The PDK used here is ASAP7 with modified .lib files: the timing, capacitance and power values were changed, while the .lef, .gds and wire RC files are unchanged. All results below are for the modified .lib, and differ from what the original PDK gives.

## config.mk

```make
export PLATFORM = asap7
export DESIGN_NAME = fifo_ctrl16x8
export DESIGN_NICKNAME = d
export VERILOG_FILES = /design/src/rtl/fifo_pkg.sv /design/src/rtl/fifo_ctrl16x8.sv
export SDC_FILE = /design/constraint.sdc
export NUM_CORES = 1
export LEC_CHECK = 0
export BC_NLDM_LIB_FILES = /design/modified/asap7sc7p5t_AO_RVT_FF_nldm_211120.lib /design/modified/asap7sc7p5t_INVBUF_RVT_FF_nldm_220122.lib /design/modified/asap7sc7p5t_OA_RVT_FF_nldm_211120.lib /design/modified/asap7sc7p5t_SIMPLE_RVT_FF_nldm_211120.lib /design/modified/asap7sc7p5t_SEQ_RVT_FF_nldm_220123.lib
export BUFFER_PORTS_ARGS = -buffer_cell BUFx2_ASAP7_75t_R
export CAP_MARGIN = 10
export CORE_MARGIN = 1.5
export CORE_UTILIZATION = 30
export CORNER = BC
export CTS_CLUSTER_SIZE = 28
export DETAILED_ROUTE_END_ITERATION = 12
export PLACE_DENSITY = 0.57
export SYNTH_ARGS = -nofsm -noshare
export SYNTH_HDL_FRONTEND = slang
export SYNTH_SLANG_ARGS = --single-unit
```

## constraint.sdc

```tcl
# times in ps, capacitances in fF
create_clock -name clock -period 300 [get_ports clock]
set_input_delay 60 -clock clock [delete_from_list [all_inputs] [get_ports clock]]
set_output_delay 60 -clock clock [all_outputs]
set_load 2 [all_outputs]
```

## src/rtl/fifo_pkg.sv

```systemverilog
// Shared constants and control-state encoding for the 16x8 FIFO controller and its wrapper.
package fifo_pkg;

    localparam int WIDTH_DEF = 8;
    localparam int AW_DEF    = 4;
    localparam int DEPTH     = 16;

    typedef enum logic [1:0] {
        EMPTY = 2'd0,
        PART  = 2'd1,
        FULL  = 2'd2
    } state_t;

endpackage

```

## src/rtl/fifo_ctrl16x8.sv

```systemverilog
// Pointer/occupancy controller for a 16-entry FIFO driving an external ram16x8 (no storage here).
// Define FIFO_CTRL_ERR_EN to add sticky overflow_err/underflow_err outputs.
module fifo_ctrl16x8
    import fifo_pkg::*;
#(
    parameter int WIDTH = WIDTH_DEF,
    parameter int AW    = AW_DEF
) (
    input  logic             clock,
    input  logic             rst,
    input  logic             push,
    input  logic [WIDTH-1:0] push_data,
    input  logic             pop,
    output logic             full,
    output logic             empty,
    output logic [AW:0]      count,
    output logic [WIDTH-1:0] ram_wr_data,
    output logic             ram_wen,
    output logic [AW-1:0]    ram_w_addr,
    output logic             ram_ren,
    output logic [AW-1:0]    ram_r_addr,
    input  logic [WIDTH-1:0] ram_dout,
    output logic [WIDTH-1:0] pop_data,
    output logic             pop_valid
`ifdef FIFO_CTRL_ERR_EN
    ,
    output logic             overflow_err,
    output logic             underflow_err
`endif
);

    localparam logic [AW:0] FULL_COUNT = (AW+1)'(2**AW);
    localparam logic [AW:0] LAST_SLOT  = (AW+1)'(2**AW - 1);
    localparam logic [AW:0] ONE_COUNT  = (AW+1)'(1);

    logic [AW-1:0] wr_ptr;
    logic [AW-1:0] rd_ptr;
    logic          push_acc;
    logic          pop_acc;
    state_t        state;
    state_t        state_next;

    assign full  = (count == FULL_COUNT);
    assign empty = (count == '0);

    // Gating with rst keeps the RAM strobes quiet while reset is held.
    assign push_acc = push & ~full  & rst;
    assign pop_acc  = pop  & ~empty & rst;

    assign ram_wen     = push_acc;
    assign ram_w_addr  = wr_ptr;
    assign ram_wr_data = push_data;
    assign ram_ren     = pop_acc;
    assign ram_r_addr  = rd_ptr;
    assign pop_data    = ram_dout;

    always_ff @(posedge clock or negedge rst) begin
        if (!rst) begin
            wr_ptr    <= '0;
            rd_ptr    <= '0;
            count     <= '0;
            pop_valid <= 1'b0;
            state     <= EMPTY;
        end else begin
            if (push_acc)
                wr_ptr <= wr_ptr + AW'(1);
            if (pop_acc)
                rd_ptr <= rd_ptr + AW'(1);
            if (push_acc && !pop_acc)
                count <= count + ONE_COUNT;
            else if (pop_acc && !push_acc)
                count <= count - ONE_COUNT;
            pop_valid <= pop_acc;
            state     <= state_next;
        end
    end

    // Simultaneous push+pop leaves occupancy unchanged, so only one-sided moves change state.
    always_comb begin
        state_next = state;
        case (state)
            EMPTY: if (push_acc) state_next = PART;
            PART: begin
                if (push_acc && !pop_acc && count == LAST_SLOT)
                    state_next = FULL;
                else if (pop_acc && !push_acc && count == ONE_COUNT)
                    state_next = EMPTY;
            end
            FULL: if (pop_acc) state_next = PART;
            default: state_next = EMPTY;
        endcase
    end

`ifdef FIFO_CTRL_ERR_EN
    always_ff @(posedge clock or negedge rst) begin
        if (!rst) begin
            overflow_err  <= 1'b0;
            underflow_err <= 1'b0;
        end else begin
            if (push && full)
                overflow_err <= 1'b1;
            if (pop && empty)
                underflow_err <= 1'b1;
        end
    end
`endif

endmodule

```

## asap7_excerpts/config.mk

```make
# From asap7/config.mk (excerpt)
# The design's config.mk overrides what is set with ?=.
export DONT_USE_CELLS          = *x1p*_ASAP7* *xp*_ASAP7*
export DONT_USE_CELLS          += SDF* ICG*
export PLACE_DENSITY ?= 0.60
export MIN_ROUTING_LAYER       ?= M2
export MIN_CLK_ROUTING_LAYER   ?= M4
export MAX_ROUTING_LAYER       ?= M7
```

## asap7_excerpts/tech.lef

```lef
# From asap7/lef/asap7_tech_1x_201209.lef (excerpt)
LAYER M2
  TYPE ROUTING ;
  DIRECTION HORIZONTAL ;
  WIDTH 0.018 ;
  PITCH 0.045 0.036 ;
END M2
LAYER M3
  TYPE ROUTING ;
  DIRECTION VERTICAL ;
  PITCH 0.036 ;
  WIDTH 0.018 ;
END M3
LAYER M4
  TYPE ROUTING ;
  DIRECTION HORIZONTAL ;
  PITCH 0.048 ;
  WIDTH 0.024 ;
END M4
LAYER M5
  TYPE ROUTING ;
  DIRECTION VERTICAL ;
  PITCH 0.048 ;
  WIDTH 0.024 ;
END M5
LAYER M6
  TYPE ROUTING ;
  DIRECTION HORIZONTAL ;
  PITCH 0.064 ;
  WIDTH 0.032 ;
END M6
LAYER M7
  TYPE ROUTING ;
  DIRECTION VERTICAL ;
  PITCH 0.064 ;
  WIDTH 0.032 ;
  TYPE ROUTING ;
  DIRECTION VERTICAL ;
END M7
# From asap7/lef/asap7sc7p5t_28_R_1x_220121a.lef (excerpt)
SITE asap7sc7p5t
  CLASS CORE ;
  SIZE 0.054 BY 0.270 ;
END asap7sc7p5t
```

## asap7_excerpts/setRC.tcl

```tcl
# From asap7/setRC.tcl (excerpt)
# kohm/um and fF/um, for estimates until the routed wires are extracted.
set_layer_rc -layer M2 -resistance 4.62311E-02 -capacitance 1.84542E-01
set_layer_rc -layer M3 -resistance 3.63251E-02 -capacitance 1.53955E-01
set_layer_rc -layer M4 -resistance 2.03083E-02 -capacitance 1.89434E-01
set_layer_rc -layer M5 -resistance 1.93005E-02 -capacitance 1.71593E-01
set_layer_rc -layer M6 -resistance 1.18619E-02 -capacitance 1.76146E-01
set_layer_rc -layer M7 -resistance 1.25311E-02 -capacitance 1.47030E-01
set_wire_rc -signal -resistance 3.23151E-02 -capacitance 1.73323E-01
set_wire_rc -clock -resistance 5.13971E-02 -capacitance 1.44549E-01
```

## asap7_excerpts/modified/cells.lib

```liberty
/* Modified .lib (not the original ASAP7 values) */
/* Excerpt of the modified library that the flow read. Cells: for some kinds of gate, the type with
   the most instances after synthesis of the first run. Some cells of the worst setup path after
   layout of the first run are included. Delay tables are given for some arcs of that path, cut to
   the rows and columns near its slews and loads. Where several tables fit an arc's edges, the
   slowest sets its delay; tables that set no delay on this path are left out. Further tables are
   examples, with their first few index points only. All files have the units and conditions of the
   first. Other cells, attributes and tables are omitted. */
/* /design/modified/asap7sc7p5t_AO_RVT_FF_nldm_211120.lib (modified) */
library (asap7sc7p5t_AO_RVT_FF_nldm_211120) {
  delay_model : table_lookup;
  capacitive_load_unit (1,ff);
  leakage_power_unit : "1pW";
  time_unit : "1ps";
  voltage_unit : "1V";
  input_threshold_pct_fall : 50;
  input_threshold_pct_rise : 50;
  nom_voltage : 0.77;
  output_threshold_pct_fall : 50;
  output_threshold_pct_rise : 50;
  slew_lower_threshold_pct_fall : 10;
  slew_lower_threshold_pct_rise : 10;
  slew_upper_threshold_pct_fall : 90;
  slew_upper_threshold_pct_rise : 90;
  lu_table_template (delay_template_7x7_x1) {
    variable_1 : input_net_transition;
    variable_2 : total_output_net_capacitance;
  }
  cell (AO21x1_ASAP7_75t_R) {
    area : 0.08748;
    leakage_power () {
      value : 63.1516;
    }
    pin (Y) {
      direction : output;
      function : "(A1 * A2) + (B)";
      max_capacitance : 46.08;
      timing () {
        related_pin : "A1";
        timing_sense : positive_unate;
        timing_type : combinational;
        cell_rise (delay_template_7x7_x1) {
          index_1 ("5, 10, 20");
          index_2 ("0.72, 1.44, 2.88");
          values ( \
            "10.3366, 12.2435, 15.659", \
            "11.0726, 12.9826, 16.3936", \
            "12.2912, 14.2362, 17.6834" \
          );
        }
      }
    }
    pin (A1) {
      direction : input;
      capacitance : 0.558007;
    }
    pin (A2) {
      direction : input;
      capacitance : 0.570756;
    }
    pin (B) {
      direction : input;
      capacitance : 0.571017;
    }
  }
}
/* /design/modified/asap7sc7p5t_INVBUF_RVT_FF_nldm_220122.lib (modified) */
library (asap7sc7p5t_INVBUF_RVT_FF_nldm_211120) {
  lu_table_template (delay_template_7x7_x1) {
    variable_1 : input_net_transition;
    variable_2 : total_output_net_capacitance;
  }
  power_lut_template (power_template_7x7_x1) {
    variable_1 : input_transition_time;
    variable_2 : total_output_net_capacitance;
  }
  cell (BUFx2_ASAP7_75t_R) {
    area : 0.0729;
    leakage_power () {
      value : 68.7131;
    }
    pin (Y) {
      direction : output;
      function : "A";
      max_capacitance : 92.16;
      timing () {
        related_pin : "A";
        timing_sense : positive_unate;
        timing_type : combinational;
        cell_rise (delay_template_7x7_x1) {
          index_1 ("5, 10, 20");
          index_2 ("1.44, 2.88, 5.76");
          values ( \
            "8.34145, 9.84477, 12.5105", \
            "9.34375, 10.8432, 13.5106", \
            "11.12, 12.6101, 15.2707" \
          );
        }
      }
      internal_power () {
        related_pin : "A";
        rise_power (power_template_7x7_x1) {
          index_1 ("5, 10, 20");
          index_2 ("1.44, 2.88, 5.76");
          values ( \
            "0.155462, 0.162556, 0.170086", \
            "0.150808, 0.156986, 0.164154", \
            "0.146858, 0.151173, 0.155013" \
          );
        }
      }
    }
    pin (A) {
      direction : input;
      capacitance : 0.450093;
    }
  }
  cell (INVx1_ASAP7_75t_R) {
    area : 0.04374;
    leakage_power () {
      value : 37.8348;
    }
    pin (Y) {
      direction : output;
      function : "!A";
      max_capacitance : 46.08;
    }
    pin (A) {
      direction : input;
      capacitance : 0.690553;
    }
  }
  cell (INVx3_ASAP7_75t_R) {
    area : 0.0729;
    pin (Y) {
      direction : output;
      function : "!A";
      max_capacitance : 92.16;
      timing () {
        related_pin : "A";
        timing_sense : negative_unate;
        timing_type : combinational;
        cell_rise (delay_template_7x7_x1) {
          index_1 ("10, 20");
          index_2 ("1.44, 2.88");
          values ( \
            "3.36954, 4.41879", \
            "4.40588, 5.77714" \
          );
        }
      }
    }
    pin (A) {
      direction : input;
      capacitance : 1.97904;
    }
  }
}
/* /design/modified/asap7sc7p5t_OA_RVT_FF_nldm_211120.lib (modified) */
library (asap7sc7p5t_OA_RVT_FF_nldm_211120) {
  lu_table_template (delay_template_7x7_x1) {
    variable_1 : input_net_transition;
    variable_2 : total_output_net_capacitance;
  }
  cell (OA21x2_ASAP7_75t_R) {
    area : 0.10206;
    leakage_power () {
      value : 182.325;
    }
    pin (Y) {
      direction : output;
      function : "(A1 * B) + (A2 * B)";
      max_capacitance : 92.16;
      timing () {
        related_pin : "B";
        timing_sense : positive_unate;
        timing_type : combinational;
        when : "(A1 * !A2)";
        cell_rise (delay_template_7x7_x1) {
          index_1 ("5, 10");
          index_2 ("1.44, 2.88");
          values ( \
            "11.5166, 13.3278", \
            "12.1685, 13.9785" \
          );
        }
      }
    }
    pin (A1) {
      direction : input;
      capacitance : 0.531787;
    }
    pin (A2) {
      direction : input;
      capacitance : 0.557701;
    }
    pin (B) {
      direction : input;
      capacitance : 0.547236;
    }
  }
}
/* /design/modified/asap7sc7p5t_SIMPLE_RVT_FF_nldm_211120.lib (modified) */
library (asap7sc7p5t_SIMPLE_RVT_FF_nldm_250407) {
  lu_table_template (delay_template_7x7) {
    variable_1 : input_net_transition;
    variable_2 : total_output_net_capacitance;
  }
  power_lut_template (power_template_7x7) {
    variable_1 : input_transition_time;
    variable_2 : total_output_net_capacitance;
  }
  cell (AND4x2_ASAP7_75t_R) {
    area : 0.11664;
    cell_leakage_power : 100.683;
    leakage_power () {
      value : 100.683;
    }
    pin (Y) {
      direction : output;
      function : "(A * B * C * D)";
      max_capacitance : 92.16;
      timing () {
        related_pin : "D";
        timing_sense : positive_unate;
        timing_type : combinational;
        cell_rise (delay_template_7x7) {
          index_1 ("20, 40");
          index_2 ("1.44, 2.88, 5.76, 11.52");
          values ( \
            "23.2092, 25.9226, 30.341, 37.7941", \
            "24.577, 27.3195, 31.7802, 39.2631" \
          );
        }
      }
    }
    pin (A) {
      direction : input;
      capacitance : 0.761944;
    }
    pin (B) {
      direction : input;
      capacitance : 0.711825;
    }
    pin (C) {
      direction : input;
      capacitance : 0.709186;
    }
    pin (D) {
      direction : input;
      capacitance : 0.729754;
    }
  }
  cell (FAx1_ASAP7_75t_R) {
    area : 0.20412;
    cell_leakage_power : 110.527;
    leakage_power () {
      value : 110.527;
    }
    pin (CON) {
      direction : output;
      function : "(!A * !B) + (!A * !CI) + (!B * !CI)";
      max_capacitance : 46.08;
      timing () {
        related_pin : "CI";
        timing_sense : negative_unate;
        timing_type : combinational;
        when : "(!A * B)";
        cell_rise (delay_template_7x7) {
          index_1 ("20, 40");
          index_2 ("1.44, 2.88");
          values ( \
            "17.2786, 23.3091", \
            "21.9364, 28.3255" \
          );
        }
      }
    }
    pin (SN) {
      direction : output;
      function : "(A * B * !CI) + (A * !B * CI) + (!A * B * CI) + (!A * !B * !CI)";
      max_capacitance : 46.08;
    }
    pin (A) {
      direction : input;
      capacitance : 2.34977;
    }
    pin (B) {
      direction : input;
      capacitance : 2.57828;
    }
    pin (CI) {
      direction : input;
      capacitance : 1.89898;
    }
  }
  cell (NAND2x1_ASAP7_75t_R) {
    area : 0.08748;
    cell_leakage_power : 84.7064;
    leakage_power () {
      value : 84.7064;
    }
    pin (Y) {
      direction : output;
      function : "(!A) + (!B)";
      max_capacitance : 46.08;
      timing () {
        related_pin : "A";
        timing_sense : negative_unate;
        timing_type : combinational;
        cell_rise (delay_template_7x7) {
          index_1 ("5, 10, 20");
          index_2 ("0.72, 1.44, 2.88");
          values ( \
            "5.35091, 6.73247, 9.41802", \
            "6.48185, 7.87166, 10.5755", \
            "8.48307, 10.1367, 12.9472" \
          );
        }
      }
    }
    pin (A) {
      direction : input;
      capacitance : 0.992662;
    }
    pin (B) {
      direction : input;
      capacitance : 0.994106;
    }
  }
  cell (NOR2x1_ASAP7_75t_R) {
    area : 0.08748;
    cell_leakage_power : 39.4507;
    leakage_power () {
      value : 39.4507;
    }
    pin (Y) {
      direction : output;
      function : "(!A * !B)";
      max_capacitance : 46.08;
    }
    pin (A) {
      direction : input;
      capacitance : 1.19838;
    }
    pin (B) {
      direction : input;
      capacitance : 1.21461;
    }
  }
  cell (NOR2x2_ASAP7_75t_R) {
    area : 0.1458;
    pin (Y) {
      direction : output;
      function : "(!A * !B)";
      max_capacitance : 92.16;
      timing () {
        related_pin : "B";
        timing_sense : negative_unate;
        timing_type : combinational;
        cell_fall (delay_template_7x7) {
          index_1 ("10, 20");
          index_2 ("1.44, 2.88, 5.76, 11.52");
          values ( \
            "4.39631, 5.60391, 7.7542, 11.9225", \
            "5.45034, 7.04733, 9.60555, 13.8342" \
          );
        }
      }
    }
    pin (A) {
      direction : input;
      capacitance : 2.31914;
    }
    pin (B) {
      direction : input;
      capacitance : 2.44924;
    }
  }
  cell (OR3x1_ASAP7_75t_R) {
    area : 0.08748;
    cell_leakage_power : 82.9996;
    leakage_power () {
      value : 82.9996;
    }
    pin (Y) {
      direction : output;
      function : "(A) + (B) + (C)";
      max_capacitance : 46.08;
      timing () {
        related_pin : "A";
        timing_sense : positive_unate;
        timing_type : combinational;
        cell_rise (delay_template_7x7) {
          index_1 ("20, 40");
          index_2 ("0.72, 1.44");
          values ( \
            "11.0503, 12.8042", \
            "13.0221, 14.8016" \
          );
        }
      }
    }
    pin (A) {
      direction : input;
      capacitance : 0.575252;
    }
    pin (B) {
      direction : input;
      capacitance : 0.539605;
    }
    pin (C) {
      direction : input;
      capacitance : 0.568716;
    }
  }
  cell (TIEHIx1_ASAP7_75t_R) {
    area : 0.04374;
    cell_leakage_power : 1.02052;
    leakage_power () {
      value : 1.02052;
    }
    pin (H) {
      direction : output;
      function : "1";
    }
  }
  cell (XNOR2x1_ASAP7_75t_R) {
    area : 0.17496;
    cell_leakage_power : 157.789;
    leakage_power () {
      value : 157.789;
    }
    pin (Y) {
      direction : output;
      function : "(A * B) + (!A * !B)";
      max_capacitance : 46.08;
      timing () {
        related_pin : "B";
        timing_sense : positive_unate;
        timing_type : combinational;
        when : "A";
        cell_rise (delay_template_7x7) {
          index_1 ("5, 10");
          index_2 ("0.72, 1.44");
          values ( \
            "12.6035, 13.876", \
            "13.4178, 14.6864" \
          );
        }
      }
      internal_power () {
        related_pin : "B";
        rise_power (power_template_7x7) {
          index_1 ("5, 10");
          index_2 ("0.72, 1.44, 2.88");
          values ( \
            "0.582747, 0.585224, 0.587713", \
            "0.57551, 0.57896, 0.582199" \
          );
        }
      }
    }
    pin (A) {
      direction : input;
      capacitance : 1.96703;
    }
    pin (B) {
      direction : input;
      capacitance : 1.98811;
    }
  }
}
/* /design/modified/asap7sc7p5t_SEQ_RVT_FF_nldm_220123.lib (modified) */
library (asap7sc7p5t_SEQ_RVT_FF_nldm_220123) {
  lu_table_template (delay_template_7x7) {
    variable_1 : input_net_transition;
    variable_2 : total_output_net_capacitance;
  }
  power_lut_template (passive_power_template_7x1) {
    variable_1 : input_transition_time;
  }
  cell (DFFASRHQNx1_ASAP7_75t_R) {
    area : 0.37908;
    leakage_power () {
      value : 141.097;
    }
    pin (QN) {
      direction : output;
      function : "IQN";
      max_capacitance : 46.08;
      timing () {
        related_pin : "CLK";
        timing_sense : non_unate;
        timing_type : rising_edge;
        cell_rise (delay_template_7x7) {
          index_1 ("10, 20, 40");
          index_2 ("5.76, 11.52, 23.04");
          values ( \
            "59.2347, 76.2297, 107.869", \
            "62.0267, 79.0153, 110.655", \
            "66.0721, 83.0538, 114.713" \
          );
        }
      }
    }
    pin (CLK) {
      direction : input;
      capacitance : 0.513215;
      internal_power () {
        when : "(!D * !RESETN * !SETN * !QN)";
        rise_power (passive_power_template_7x1) {
          index_1 ("5, 10");
          values ( \
            "0.317775, 0.313177" \
          );
        }
      }
    }
    pin (D) {
      direction : input;
      capacitance : 0.635898;
    }
    pin (RESETN) {
      direction : input;
      capacitance : 0.818967;
    }
    pin (SETN) {
      direction : input;
      capacitance : 1.18775;
    }
    ff (IQN,IQNN) {
      clear : "!SETN";
      clocked_on : "CLK";
      next_state : "!D";
      preset : "!RESETN";
    }
  }
}
```

Results with the modified .lib:
## Word level (Yosys, flattened, before mapping)

Cells that the tools add are included.

| word-level totals | value |
|---|---|
| register bits after elaboration | 14 |
| input port bits | 20 |
| output and inout port bits | 34 |
| word-level logic and storage cells | 23 |

| operators by class | value |
|---|---|
| add/sub/neg operators | 4 |
| equal/unequal tests | 1 |
| multiplexer cells | 2 |
| bitwise operators | 6 |
| reductions and logical operators | 6 |

Operator list:

| operator | number |
|---|---|
| $mux W5 | 2 |
| $add A4 B1 Y4 const B | 2 |
| $add A5 B1 Y5 const B | 1 |
| $eq A5 B5 Y1 const B | 1 |
| $logic_not A5 Y1 | 1 |
| $sub A5 B1 Y5 const B | 1 |
| $and A1 B1 Y1 | 4 |
| $logic_and A1 B1 Y1 | 2 |
| $logic_not A1 Y1 | 2 |
| $not A1 Y1 | 2 |
| $reduce_bool A2 Y1 | 1 |

## Longest topological paths before layout

Gate-level depths: netlist of the first run.

| depth | value |
|---|---|
| depth in word-level cells | 8 |
| depth in mapped cells | 9 |
| depth with buffers taken out | 9 |

## Least setup slack after synthesis of the first run

Ideal clock, no wire load.

| timing | value |
|---|---|
| path type | register -> register |
| start point | register count[0] |
| end point | register count[3] |
| setup time | 15.5 ps |
| data arrival time | 204.2 ps |
| data required time | 284.5 ps |
| setup slack | 80.3 ps |
| cell stages (with the launch flop) | 10 |
| path buffers | 0 |
| clock period less this slack | 219.7 ps |
| cells stage by stage | DFFASRHQNx1 -> AND4x2 -> AND4x2 -> NOR2x2 -> INVx3 -> FAx1 -> FAx1 -> OR3x1 -> OA21x2 -> XNOR2x1 |

| between the ends | value |
|---|---|
| longest elaborated chain between the ends | 7 |
| elaborated cells on any way between the ends | 17 |
| classes of those cells | add/sub (2); eq/ne (1); mux (2); bitwise (6); reduce/logical (6) |

RTL lines:

| item | RTL line | source |
|---|---|---|
| start: declaration | fifo_ctrl16x8.sv:16 | `output logic [AW:0] count,` |
| start signal: assignment | fifo_ctrl16x8.sv:70 | `count <= count + ONE_COUNT;` |
| start signal: assignment | fifo_ctrl16x8.sv:72 | `count <= count - ONE_COUNT;` |
| branches (longest 7 deep; another with $sub A5 B1 Y5) | n/a |  |

Several ways; the timed one is not identified. The select of a mux whose other input is x is not followed.
A chain may end at the register's enable or synchronous reset.

## Worst setup path after layout of the first run

Ends and elaborated chain as after synthesis.

## The excerpt's cells in the synthesized netlist of the first run

Cells by type:

| cell type | number | total area (µm²) |
|---|---|---|
| BUFx2 | 16 | 1.166 |
| INVx1 | 16 | 0.700 |
| DFFASRHQNx1 | 14 | 5.307 |
| XNOR2x1 | 5 | 0.875 |
| AND4x2 | 4 | 0.467 |
| AO21x1 | 4 | 0.350 |
| NAND2x1 | 4 | 0.350 |
| FAx1 | 2 | 0.408 |
| OA21x2 | 2 | 0.204 |
| NOR2x1 | 2 | 0.175 |
| OR3x1 | 2 | 0.175 |
| NOR2x2 | 1 | 0.146 |
| INVx3 | 1 | 0.073 |
| TIEHIx1 | 1 | 0.044 |
| types not in the excerpt (13) | 18 | 2.333 |
| all cells | 92 | 12.772 |

## Slew, load and delay along the final worst setup path of the first run

With extracted wires. A load is pins plus wire; the timer also models wire resistance, so a delay can differ from the table's value at that load.

| start of the path | value |
|---|---|
| path type | register -> register |
| launch clock arrival | 19.2 ps |

Arc by arc:

| cell type | pins | edges | input wire delay (ps) | input slew (ps) | fanout | load capacitance (fF) | cell delay (ps) | output arrival (ps) |
|---|---|---|---|---|---|---|---|---|
| DFFASRHQNx1 | CLK->QN | rise->rise | 0.0 | 12.1 | 4 | 6.04 | 60.5 | 79.6 |
| AND4x2 | A->Y | rise->rise | 0.3 | 47.7 | 5 | 6.03 | 35.3 | 115.3 |
| AND4x2 | D->Y | rise->rise | 0.8 | 22.7 | 2 | 3.62 | 27.1 | 143.1 |
| NOR2x2 | B->Y | rise->fall | 0.5 | 16.4 | 2 | 4.66 | 7.9 | 151.5 |
| INVx3 | A->Y | fall->rise | 0.3 | 10.9 | 2 | 2.63 | 4.2 | 156.0 |
| FAx1 | CI->CON | rise->fall | 0.3 | 5.3 | 3 | 3.58 | 18.0 | 174.3 |
| FAx1 | CI->CON | fall->rise | 0.3 | 37.3 | 2 | 1.68 | 22.4 | 196.9 |
| OR3x1 | A->Y | rise->rise | 0.1 | 30.9 | 1 | 0.62 | 11.9 | 208.8 |
| OA21x2 | B->Y | rise->rise | 0.0 | 5.6 | 1 | 2.06 | 12.3 | 221.2 |
| XNOR2x1 | B->Y | rise->rise | 0.1 | 7.5 | 1 | 0.66 | 12.9 | 234.3 |

| end of the path | value |
|---|---|
| data arrival time | 234.3 ps |
| data required time | 306.3 ps |
| setup slack | 72.0 ps |

Results with the modified .lib:
==> results of run 1 <==
## how the worst min path moves through the flow
stage	from	endpoint	cells past startpoint
2_1_floorplan	ram_r_addr[3]	ram_r_addr[3]	1
3_3_place_gp	ram_w_addr[3]	ram_w_addr[3]	2
3_5_place_dp	ram_w_addr[3]	ram_w_addr[3]	2
4_1_cts	rst	ram_r_addr[3]	1
5_1_grt	rst	ram_r_addr[3]	1
6_report	rst	ram_r_addr[1]	1
## flip-flops by register name, summed over array words and instances, names as in the netlist
| signal | count |
|---|---|
| pop_valid | 1 |
| count | 5 |
| ram_r_addr | 4 |
| ram_w_addr | 4 |
## synth_stat cells, types with 2 or more instances
cell type | number | share of area, %
AND2x2 | 3 | 2.1
AND4x2 | 4 | 3.7
AO21x1 | 4 | 2.7
BUFx2 | 16 | 9.1
DFFASRHQNx1 | 14 | 42
FAx1 | 2 | 3.2
INVx1 | 16 | 5.5
NAND2x1 | 4 | 2.7
NOR2x1 | 2 | 1.4
OA21x2 | 2 | 1.6
OR3x1 | 2 | 1.4
XNOR2x1 | 5 | 6.8
XNOR2x2 | 4 | 5.0
## logic make-up (layout without fill, tap and decap cells)
kind of cell	after synthesis	in the layout	share of synthesized area, %
AOI/OAI and AO/OA	8	8	6.96
xor gates and xnor gates	9	9	11.9
adders and majority gates	2	2	3.20
buffers and inverters	36	44	17.8
DFF	14	14	41.6
other	1	14	0.342
and+or+nand+nor	22	22	18.3
## worst max-delay path, delay by kind of cell (launching register included)
| kind | cells | cell delay (ps) |
|---|---|---|
| buf+inv | 1 | 4 |
| fa+ha+maj | 2 | 40 |
| flops | 1 | 60 |
| compound gates | 1 | 12 |
| xor+xnor | 1 | 13 |
| simple gates | 4 | 82 |
## stage by stage
step                      instance area [um^2]  setup slack [ps]  hold WS (ps)
final                                     15.3              72.0          36.1
after global routing                      15.3              67.4          36.2
after CTS                                 15.3              72.0          37.3
after detailed placement                  14.9              72.9          37.7
after global placement                    14.9              77.2          37.8
after floorplan                           13.3              80.3          39.3
## report_power, final
| part | internal, mW | switching [mW] | leakage (nW) |
|---|---|---|---|
| registers | 0.117 | 0.0355 | 1.23 |
| clock network | 0.0174 | 0.0228 | 0.206 |
| logic | 0.0842 | 0.0999 | 5.87 |
## metal layers
metal  vias up  GRT usage, %  wire, um  share of wire [%]
M1         276             -         -                  -
M5           2          2.03        21                9.5
M6           0        0.0711         0                  0
M4          41          2.28        29                 13
M2         391          6.20        80                 36
M3          40          5.31        89                 40
M7           -             0         0                  0
## cell type report
class                           count  area, um^2
Timing Repair Buffer               21        1.53
Fill cell                         205        25.0
Multi-Input combinational cell     41        5.15
Sequential cell                    14        5.31
Tap cell                           46        1.34
Inverter                           19       0.962
Tie cell                           14       0.612
Clock buffer                        4       0.365
==> flow_metrics.env, run 1 <==
export IMPL_drc=0
export IMPL_timing_final_crit_share_pct=76.0
export IMPL_cts_sink_count=14
export IMPL_run_status="complete, no violations"
export IMPL_warnings_from_yosys=1
export IMPL_ports_placed_on_the_boundary=54
export IMPL_grt_first_pass_wirelength_um=359
export IMPL_reg2reg_setup_slack_ps=72
export IMPL_fp_dieArea_um2=90.7
export IMPL_r2r_end="count[3]"
export IMPL_most_common_layout_cells="24 x BUFx2, 16 x INVx1, 14 x DFFASRHQNx1, 14 x TIEHIx1, 5 x XNOR2x1"
export IMPL_grt_usage_pct=3.17
export IMPL_critical_path_max_stage_delay_ps=60
export IMPL_post_layout_total_power_uw=376
export IMPL_detailedRoute_firstIterationViolations=27
export IMPL_viasPerCell=4.72
export IMPL_place_hpwl_um=189
export IMPL_cts_resized=0
export IMPL_timing_clock_skew_ps=1.54
export IMPL_layout_min_cycle_time_ps=228
export IMPL_vdd_ir_drop_worst_mv=4.53
export IMPL_post_cts_hold_buffer_count=0
export IMPL_instances_no_fill=159
export IMPL_post_synth_instance_area_um2=12.8
export IMPL_die_height_um=9.52
export IMPL_worst_setup_path_endpoint="count[3]"
export IMPL_nNetsFinal=136
export IMPL_tritoncts="built"
export IMPL_crit_path_end_kind="flop"
export IMPL_floorplan_initialDensity_pct=31.7
export IMPL_fp_row_count=23
export IMPL_worstSkewPairLatency_ps=20
export IMPL_drt_first_pass_iters=3
export IMPL_clockRootBuffer="BUFx2"
export IMPL_final_util_pct=37.9
export IMPL_layout_cells_most_common="BUFx2"
export IMPL_setup_violations_final=0
export IMPL_ctsHtreeMaxLevel=1
export IMPL_worst_pin_slew_ps=47.7
export IMPL_maxCapViolations=0
export IMPL_critPathKind="reg -> reg"
export IMPL_post_place_cells=155
export IMPL_total_leakage_power_nw=7.31
export IMPL_final_hold_violation_count=0
export IMPL_globalRouteOverflowTotal=0
export IMPL_die_w_um=9.52
export IMPL_rsz_0062_raised_after_global_routing="false"
export IMPL_timing_setup_tns_ps=0
export IMPL_timing_reg2reg_worst_path_depth=9
export IMPL_post_cts_setup_buffers=0
export IMPL_synthesis_area_per_instance_um2=0.139
export IMPL_relSlewSlack_pct=85.1
export IMPL_portBuffers=21
export IMPL_first_global_vias=708
export IMPL_fp_coreArea_um2=40.2
export IMPL_portion_of_the_post_synthesis_area_used_by_sequential_elements_pct=41.6
export IMPL_crit_path_cell_trace="AND4x2, AND4x2, NOR2x2, INVx3, FAx1, FAx1, OR3x1, OA21x2, XNOR2x1"
export IMPL_dr_total_vias=750
export IMPL_postRouteAntennaNets=0
export IMPL_yosys_most_used_dff="DFFASRHQNx1"
export IMPL_max_freq_ghz=4.39
export IMPL_area_growth_syn_to_layout_pct=19.5
export IMPL_gp_congestion=0.473
export IMPL_startpoint_type="flop"
export IMPL_crit_path_start="count[0]"
export IMPL_postSynth_asyncResetShare_pct=100
export IMPL_antenna_cells_inserted=0
export IMPL_min_path_type="in -> async"
export IMPL_critical_path_slowest_cell="DFFASRHQNx1"
export IMPL_r2r_start="count[0]"
export IMPL_grt_start_max_net_pins=19
export IMPL_yosysUniqueCellTypes=27
export IMPL_ys_seq_elements=14
export IMPL_clk_pin_slew_worst_paths_ps=12
export IMPL_critical_path_arrival_ps=234
export IMPL_tritoncts_num_buffers=3
export IMPL_cts_path_max_buffers=2
export IMPL_maxSlewViolCount=0
export IMPL_power_per_cell_area_nw_per_um2=24700
export IMPL_drt_wl_total_um=222
export IMPL_crit_required_ps=306
export IMPL_wire_per_inst_um=1.40
export IMPL_layout_drive_gt1_share_pct=42.5
export IMPL_synth_cells=92
export IMPL_top_fanout_value_on_the_critical_path=5
(Power assumes the default switching activity.)
==> inputs of run 2 (changes only) <==
--- a/config.mk
+++ b/config.mk
@@ -5,6 +5,7 @@
 export SDC_FILE = /design/constraint.sdc
 export NUM_CORES = 1
 export LEC_CHECK = 0
+export ABC_AREA = 1
 export BC_NLDM_LIB_FILES = /design/modified/asap7sc7p5t_AO_RVT_FF_nldm_211120.lib /design/modified/asap7sc7p5t_INVBUF_RVT_FF_nldm_220122.lib /design/modified/asap7sc7p5t_OA_RVT_FF_nldm_211120.lib /design/modified/asap7sc7p5t_SIMPLE_RVT_FF_nldm_211120.lib /design/modified/asap7sc7p5t_SEQ_RVT_FF_nldm_220123.lib
 export BUFFER_PORTS_ARGS = -buffer_cell BUFx2_ASAP7_75t_R
 export CAP_MARGIN = 10
@@ -13,7 +14,7 @@
 export CORNER = BC
 export CTS_CLUSTER_SIZE = 28
 export DETAILED_ROUTE_END_ITERATION = 12
-export PLACE_DENSITY = 0.57
+export PLACE_DENSITY = 0.55
 export SYNTH_ARGS = -nofsm -noshare
 export SYNTH_HDL_FRONTEND = slang
 export SYNTH_SLANG_ARGS = --single-unit
==> constraint.sdc (replaced) <==
# times in ps, capacitances in fF
create_clock -name clock -period 239 [get_ports clock]
set_input_delay 47.8 -clock clock [delete_from_list [all_inputs] [get_ports clock]]
set_output_delay 47.8 -clock clock [all_outputs]
set_load 2 [all_outputs]
Results with the modified .lib:
==> run 2 against run 1 <==
Sequential power up 19%. Register-to-register slack worse by 40 ps. Setup slack worse by 40 ps. Routed wire length up 9.0%. Utilization down 0.64 points. Die area up 8.1%. Clock power up 29%.
==> flow_metrics.env, run 2 <==
export IMPL_synth_cells=113
export IMPL_detailroute_wirelength_m4_um=21
export IMPL_timing_final_crit_share_pct=86.7
export IMPL_r2r_end="count[3]"
export IMPL_nNetsFinal=160
export IMPL_tritoncts_num_buffers=3
export IMPL_post_place_cells=183
export IMPL_critical_path_arrival_ps=214
export IMPL_timing_reg2reg_worst_path_depth=12
export IMPL_grt_util_m2_pct=6.32
export IMPL_crit_top_cell="NOR2x1"
export IMPL_wl_m2_um=85
export IMPL_grt_first_pass_wirelength_um=413
export IMPL_yosys_most_used_dff="DFFASRHQNx1"
export IMPL_fp_dieArea_um2=98.1
export IMPL_final_hold_violation_count=0
export IMPL_warnings_from_yosys=1
export IMPL_clk_pin_slew_worst_paths_ps=13
export IMPL_crit_path_end_kind="flop"
export IMPL_gr_util_m4_pct=1.31
export IMPL_reg2reg_setup_slack_ps=32
export IMPL_run_status="complete, no violations"
export IMPL_relSlewSlack_pct=83.8
export IMPL_ctsHtreeMaxLevel=1
export IMPL_post_cts_setup_buffers=0
export IMPL_crit_path_start="count[3]"
export IMPL_crit_required_ps=246
export IMPL_timing_setup_tns_ps=0
export IMPL_layout_drive_gt1_share_pct=31.4
export IMPL_timing_clock_skew_ps=1.36
export IMPL_detailedRoute_firstIterationViolations=6
export IMPL_post_layout_total_power_uw=566
export IMPL_ports_placed_on_the_boundary=54
export IMPL_rsz_0062_raised_after_global_routing="false"
export IMPL_setup_violations_final=0
export IMPL_synth_top_cell_by_area="DFFASRHQNx1"
export IMPL_largest_register="count"
export IMPL_top_fanout_value_on_the_critical_path=4
export IMPL_most_common_layout_cells="24 x BUFx2, 20 x INVx1, 19 x NAND2x1"
export IMPL_viasPerCell=4.83
export IMPL_layout_cells_most_common="BUFx2"
export IMPL_post_synth_instance_area_um2=14.3
export IMPL_clockRootBuffer="BUFx2"
export IMPL_max_freq_ghz=4.83
export IMPL_critPathKind="reg -> reg"
export IMPL_cts_path_max_buffers=2
export IMPL_fp_row_count=25
export IMPL_fp_coreArea_um2=46.3
export IMPL_m3RoutedLength_um=115
export IMPL_area_growth_syn_to_layout_pct=20.7
export IMPL_grt_usage_pct=3.26
export IMPL_cts_resized=0
export IMPL_antenna_cells_inserted=0
export IMPL_dr_total_vias=903
export IMPL_die_w_um=9.90
export IMPL_crit_path_cell_trace="NAND2x2, NOR2x2, NAND2x1, NAND2x1, NOR2x1, FAx1, FAx1, XNOR2x2, INVx1, NOR2x1, NOR2x1, OAI21x1"
export IMPL_gr_max_usage_layer="M2"
export IMPL_yosys_cell_count_top_type="INVx1"
export IMPL_use_m3_pct=6.19
export IMPL_portBuffers=21
export IMPL_number_of_flip_flops_in_the_largest_register=5
export IMPL_tritoncts="built"
export IMPL_drt_wl_total_um=242
export IMPL_wire_per_inst_um=1.29
export IMPL_globalRouteOverflowTotal=0
export IMPL_total_leakage_power_nw=8.15
export IMPL_maxSlewViolCount=0
export IMPL_place_area_um2=16.9
export IMPL_r2r_start="count[3]"
export IMPL_instances_no_fill=187
export IMPL_vdd_ir_drop_worst_mv=3.71
export IMPL_netlist_area_leader_share_pct=37.1
export IMPL_min_path_type="in -> async"
export IMPL_portion_of_the_post_synthesis_area_used_by_sequential_elements_pct=37.1
export IMPL_synth_area_leaders="DFFASRHQNx1 37%, NAND2x1 12%, BUFx2 9.2%, XOR2x2 9.0%, NOR2x1 8.0%"
export IMPL_gp_congestion=0.484
export IMPL_synth_top_cells_by_count="20 x INVx1, 19 x NAND2x1, 18 x BUFx2"
export IMPL_first_global_vias=910
export IMPL_postRouteAntennaNets=0
export IMPL_post_cts_hold_buffer_count=0
export IMPL_cts_sink_count=14
export IMPL_floorplan_initialDensity_pct=30.9
export IMPL_die_height_um=9.90
export IMPL_drc=0
export IMPL_critical_path_max_stage_delay_ps=59
export IMPL_power_per_cell_area_nw_per_um2=32800
export IMPL_synthesis_area_per_instance_um2=0.127
export IMPL_worst_pin_slew_ps=51.8
export IMPL_startpoint_type="flop"
export IMPL_critical_path_slowest_cell="DFFASRHQNx1"
export IMPL_place_hpwl_um=208
export IMPL_finish_instance_area_um2=17.3
export IMPL_grt_start_max_net_pins=11
export IMPL_layout_min_cycle_time_ps=207
export IMPL_fillCellCount=254
export IMPL_drt_first_pass_iters=3
export IMPL_postSynth_asyncResetShare_pct=100
export IMPL_ys_seq_elements=14
export IMPL_yosysUniqueCellTypes=16
export IMPL_maxCapViolations=0
export IMPL_worstSkewPairLatency_ps=20
-- run 2: changes by cell type after synthesis, moves of 4 or more --
cell     before  now
AND4x2        4    0
INVx1        16   20
NAND2x1       4   19
NOR2x1        2   13
OAI21x1       0    5
XNOR2x1       5    0
XOR2x2        0    8
-- run 2: worst max path at each step --
stage	slack (ps)	to
final	32	count[3]
after global routing	25	count[3]
after CTS	32	count[3]
after detailed placement	33	count[3]
after global placement	36	count[3]
after floorplan	24	count[3]
-- run 2: cells by family (layout without fill, tap and decap cells) --
logic type,count (synthesis),count (layout),share of synthesized area (%)
XOR/XNOR,9,9,10.1
buffers and inverters,39,50,15.7
adder cells (fa/ha/maj),2,2,2.85
other,1,14,0.306
AO/OA/AOI/OAI,9,9,6.93
flip-flops,14,14,37.1
AND/OR/NAND/NOR,39,39,27.0
-- run 2: metal layers --
layer,share of wire [%],vias to the layer above
M4,8.7,44
M1,-,340
M7,0,-
M2,35,468
M6,0,0
M3,48,45
M5,7.4,6
-- run 2: per-stage QoR --
step / utilization (%) / setup WS [ps] / hold WS [ps]
floorplan: - / 24.2 / 30.4
global placement: 36.5 / 35.5 / 40.9
detailed placement: 36.5 / 33.0 / 40.9
CTS: 37.3 / 31.6 / 16.6
global route: 37.3 / 24.6 / 15.7
finish: 37.3 / 31.9 / 16.7
-- run 2: report_power, final --
part,switching [mW],leakage [nW],internal (mW)
clock network,0.0301,0.206,0.0218
registers,0.0383,1.20,0.143
logic,0.202,6.74,0.131
-- run 2: cell type report --
type | instances | area [um^2] | area share (%)
inverters | 21 | 0.933 | 5.41
flip-flops and latches | 14 | 5.31 | 30.7
multi-input cells | 59 | 6.71 | 38.9
tie cells | 14 | 0.612 | 3.55
well taps | 50 | 1.46 | 8.45
clock buffers | 4 | 0.365 | 2.11
repair buffers | 25 | 1.88 | 10.9
-- run 2: critical path, delay by kind of cell (launching register included) --
family	cells	cell delay, ps
flops	1	59
simple gates	7	58
fa+ha+maj	2	44
xor+xnor	1	24
buf+inv	1	5
compound gates	1	3
==> inputs of run 3 (changes only) <==
--- a/config.mk
+++ b/config.mk
@@ -10,11 +10,11 @@
 export BUFFER_PORTS_ARGS = -buffer_cell BUFx2_ASAP7_75t_R
 export CAP_MARGIN = 10
 export CORE_MARGIN = 1.5
-export CORE_UTILIZATION = 30
+export CORE_UTILIZATION = 40
 export CORNER = BC
 export CTS_CLUSTER_SIZE = 28
 export DETAILED_ROUTE_END_ITERATION = 12
-export PLACE_DENSITY = 0.55
+export PLACE_DENSITY = 0.7
 export SYNTH_ARGS = -nofsm -noshare
 export SYNTH_HDL_FRONTEND = slang
 export SYNTH_SLANG_ARGS = --single-unit
Results with the modified .lib:
==> run 3 against run 2 <==
Sequential power about the same. Combinational power about the same. Critical path depth unchanged. Final cell count down 4.3%. Clock power down 2%. First-iteration DRC count down 17%. Largest power group unchanged.
==> flow_metrics.env, run 3 (synthesis results as in run 2) <==
export IMPL_cp_top_family="flip-flops"
export IMPL_min_path_type="in -> async"
export IMPL_fp_row_count=21
export IMPL_m3RoutedLength_um=102
export IMPL_run_status="complete, no violations"
export IMPL_reg2reg_setup_slack_ps=29
export IMPL_die_height_um=8.98
export IMPL_viasPerCell=4.94
export IMPL_most_common_layout_cells="24 x BUFx2, 20 x INVx1, 19 x NAND2x1"
export IMPL_timing_reg2reg_worst_path_depth=12
export IMPL_cts_resized=0
export IMPL_grt_usage_pct=4.00
export IMPL_dr_total_vias=884
export IMPL_power_per_cell_area_nw_per_um2=33100
export IMPL_critical_path_arrival_ps=216
export IMPL_worstSetupPathDepth=12
export IMPL_floorplan_initialDensity_pct=42.5
export IMPL_timing_setup_tns_ps=0
export IMPL_drc=0
export IMPL_layout_min_cycle_time_ps=210
export IMPL_cts_sink_count=14
export IMPL_finish_instance_area_um2=17.0
export IMPL_grt_start_max_net_pins=11
export IMPL_first_global_vias=871
export IMPL_drt_first_pass_iters=2
export IMPL_number_of_flip_flops_in_the_largest_register=5
export IMPL_fp_coreArea_um2=33.7
export IMPL_portBuffers=21
export IMPL_ports_placed_on_the_boundary=54
export IMPL_clk_pin_slew_worst_paths_ps=12
export IMPL_antenna_cells_inserted=0
export IMPL_largest_register="count"
export IMPL_timing_clock_skew_ps=1.48
export IMPL_startpoint_type="flop"
export IMPL_place_area_um2=16.7
export IMPL_fp_dieArea_um2=80.6
export IMPL_wire_per_inst_um=1.35
export IMPL_setup_violations_final=0
export IMPL_crit_required_ps=245
export IMPL_crit_path_end_kind="flop"
export IMPL_critPathKind="reg -> reg"
export IMPL_crit_path_cell_trace="NAND2x2, NOR2x2, NAND2x1, NAND2x1, NOR2x1, FAx1, FAx1, XNOR2x2, INVx1, NOR2x1, NOR2x1, OAI21x1"
export IMPL_wl_m2_um=89
export IMPL_area_growth_syn_to_layout_pct=19.1
export IMPL_tritoncts_num_buffers=3
export IMPL_nNetsFinal=160
export IMPL_worst_pin_slew_ps=53.7
export IMPL_drt_wl_total_um=241
export IMPL_layout_drive_gt1_share_pct=31.4
export IMPL_die_w_um=8.98
export IMPL_tritoncts="built"
export IMPL_place_hpwl_um=209
export IMPL_total_leakage_power_nw=8.15
export IMPL_critical_path_max_stage_delay_ps=59
export IMPL_max_freq_ghz=4.77
export IMPL_maxSlewViolCount=0
export IMPL_post_cts_setup_buffers=0
export IMPL_vdd_ir_drop_worst_mv=6.42
export IMPL_top_signal_layer_used="M6"
export IMPL_relSlewSlack_pct=83.2
export IMPL_detailroute_wirelength_m4_um=28
export IMPL_worstSkewPairLatency_ps=20
export IMPL_detailedRoute_firstIterationViolations=5
export IMPL_gp_congestion=0.490
export IMPL_clockRootBuffer="BUFx2"
export IMPL_critical_path_slowest_cell="DFFASRHQNx1"
export IMPL_timing_final_crit_share_pct=87.7
export IMPL_cts_path_max_buffers=2
export IMPL_maxCapViolations=0
export IMPL_crit_top_cell="NOR2x1"
export IMPL_top_fanout_value_on_the_critical_path=4
export IMPL_critPathBufInv=1
export IMPL_postRouteAntennaNets=0
export IMPL_ctsHtreeMaxLevel=1
export IMPL_rsz_0062_raised_after_global_routing="false"
export IMPL_final_hold_violation_count=0
export IMPL_grt_first_pass_wirelength_um=401
export IMPL_globalRouteOverflowTotal=0
export IMPL_layout_cells_most_common="BUFx2"
export IMPL_post_cts_hold_buffer_count=0
-- run 3: cell counts in the layout (fill, tap and decap cells not counted) --
No cell type changed its count.
-- run 3: routing by layer --
| metal | up-vias | GRT usage (%) |
|---|---|---|
| M1 | 341 | - |
| M2 | 463 | 8.29 |
| M3 | 37 | 6.90 |
| M4 | 37 | 2.50 |
| M5 | 6 | 2.05 |
| M6 | 0 | 0.237 |
| M7 | - | 0 |
-- run 3: report_power, final --
group,switching (mW),internal [mW]
Sequential,0.0379,0.143
Clock,0.0293,0.0218
Combinational,0.201,0.131
-- run 3: path summary, 6_finish.rpt --
| path | to | from |
|---|---|---|
| worst min-delay path | ram_w_addr[3] | rst |
| worst min register to register | count[1] | count[1] |
| worst max-delay path | count[3] | count[3] |
| min in group clock | count[1] | count[1] |
| worst max register to register | count[3] | count[3] |
| max in group asynchronous | count[2] | rst |
-- run 3: layout make-up --
class                      instances  area, um^2
fill                             191        16.7
tie                               14       0.612
multi-input combinational         59        6.71
timing repair buffer              25        1.88
sequential                        14        5.31
inverter                          21       0.933
clock buffer                       4       0.365
tap                               42        1.22
-- run 3: through the flow --
step / util [%] / cells / hold WS, ps / worst slack, ps / power, mW
floorplan: - / 126 / 30.4 / 24.2 / 0.460
global placement: 49.5 / 175 / 40.8 / 36.1 / 0.516
detailed placement: 49.5 / 175 / 40.9 / 31.0 / 0.520
CTS: 50.6 / 179 / 18.1 / 29.9 / 0.571
global route: 50.6 / 179 / 17.9 / 21.5 / 0.590
finish: 50.6 / 179 / 18.0 / 29.3 / 0.564
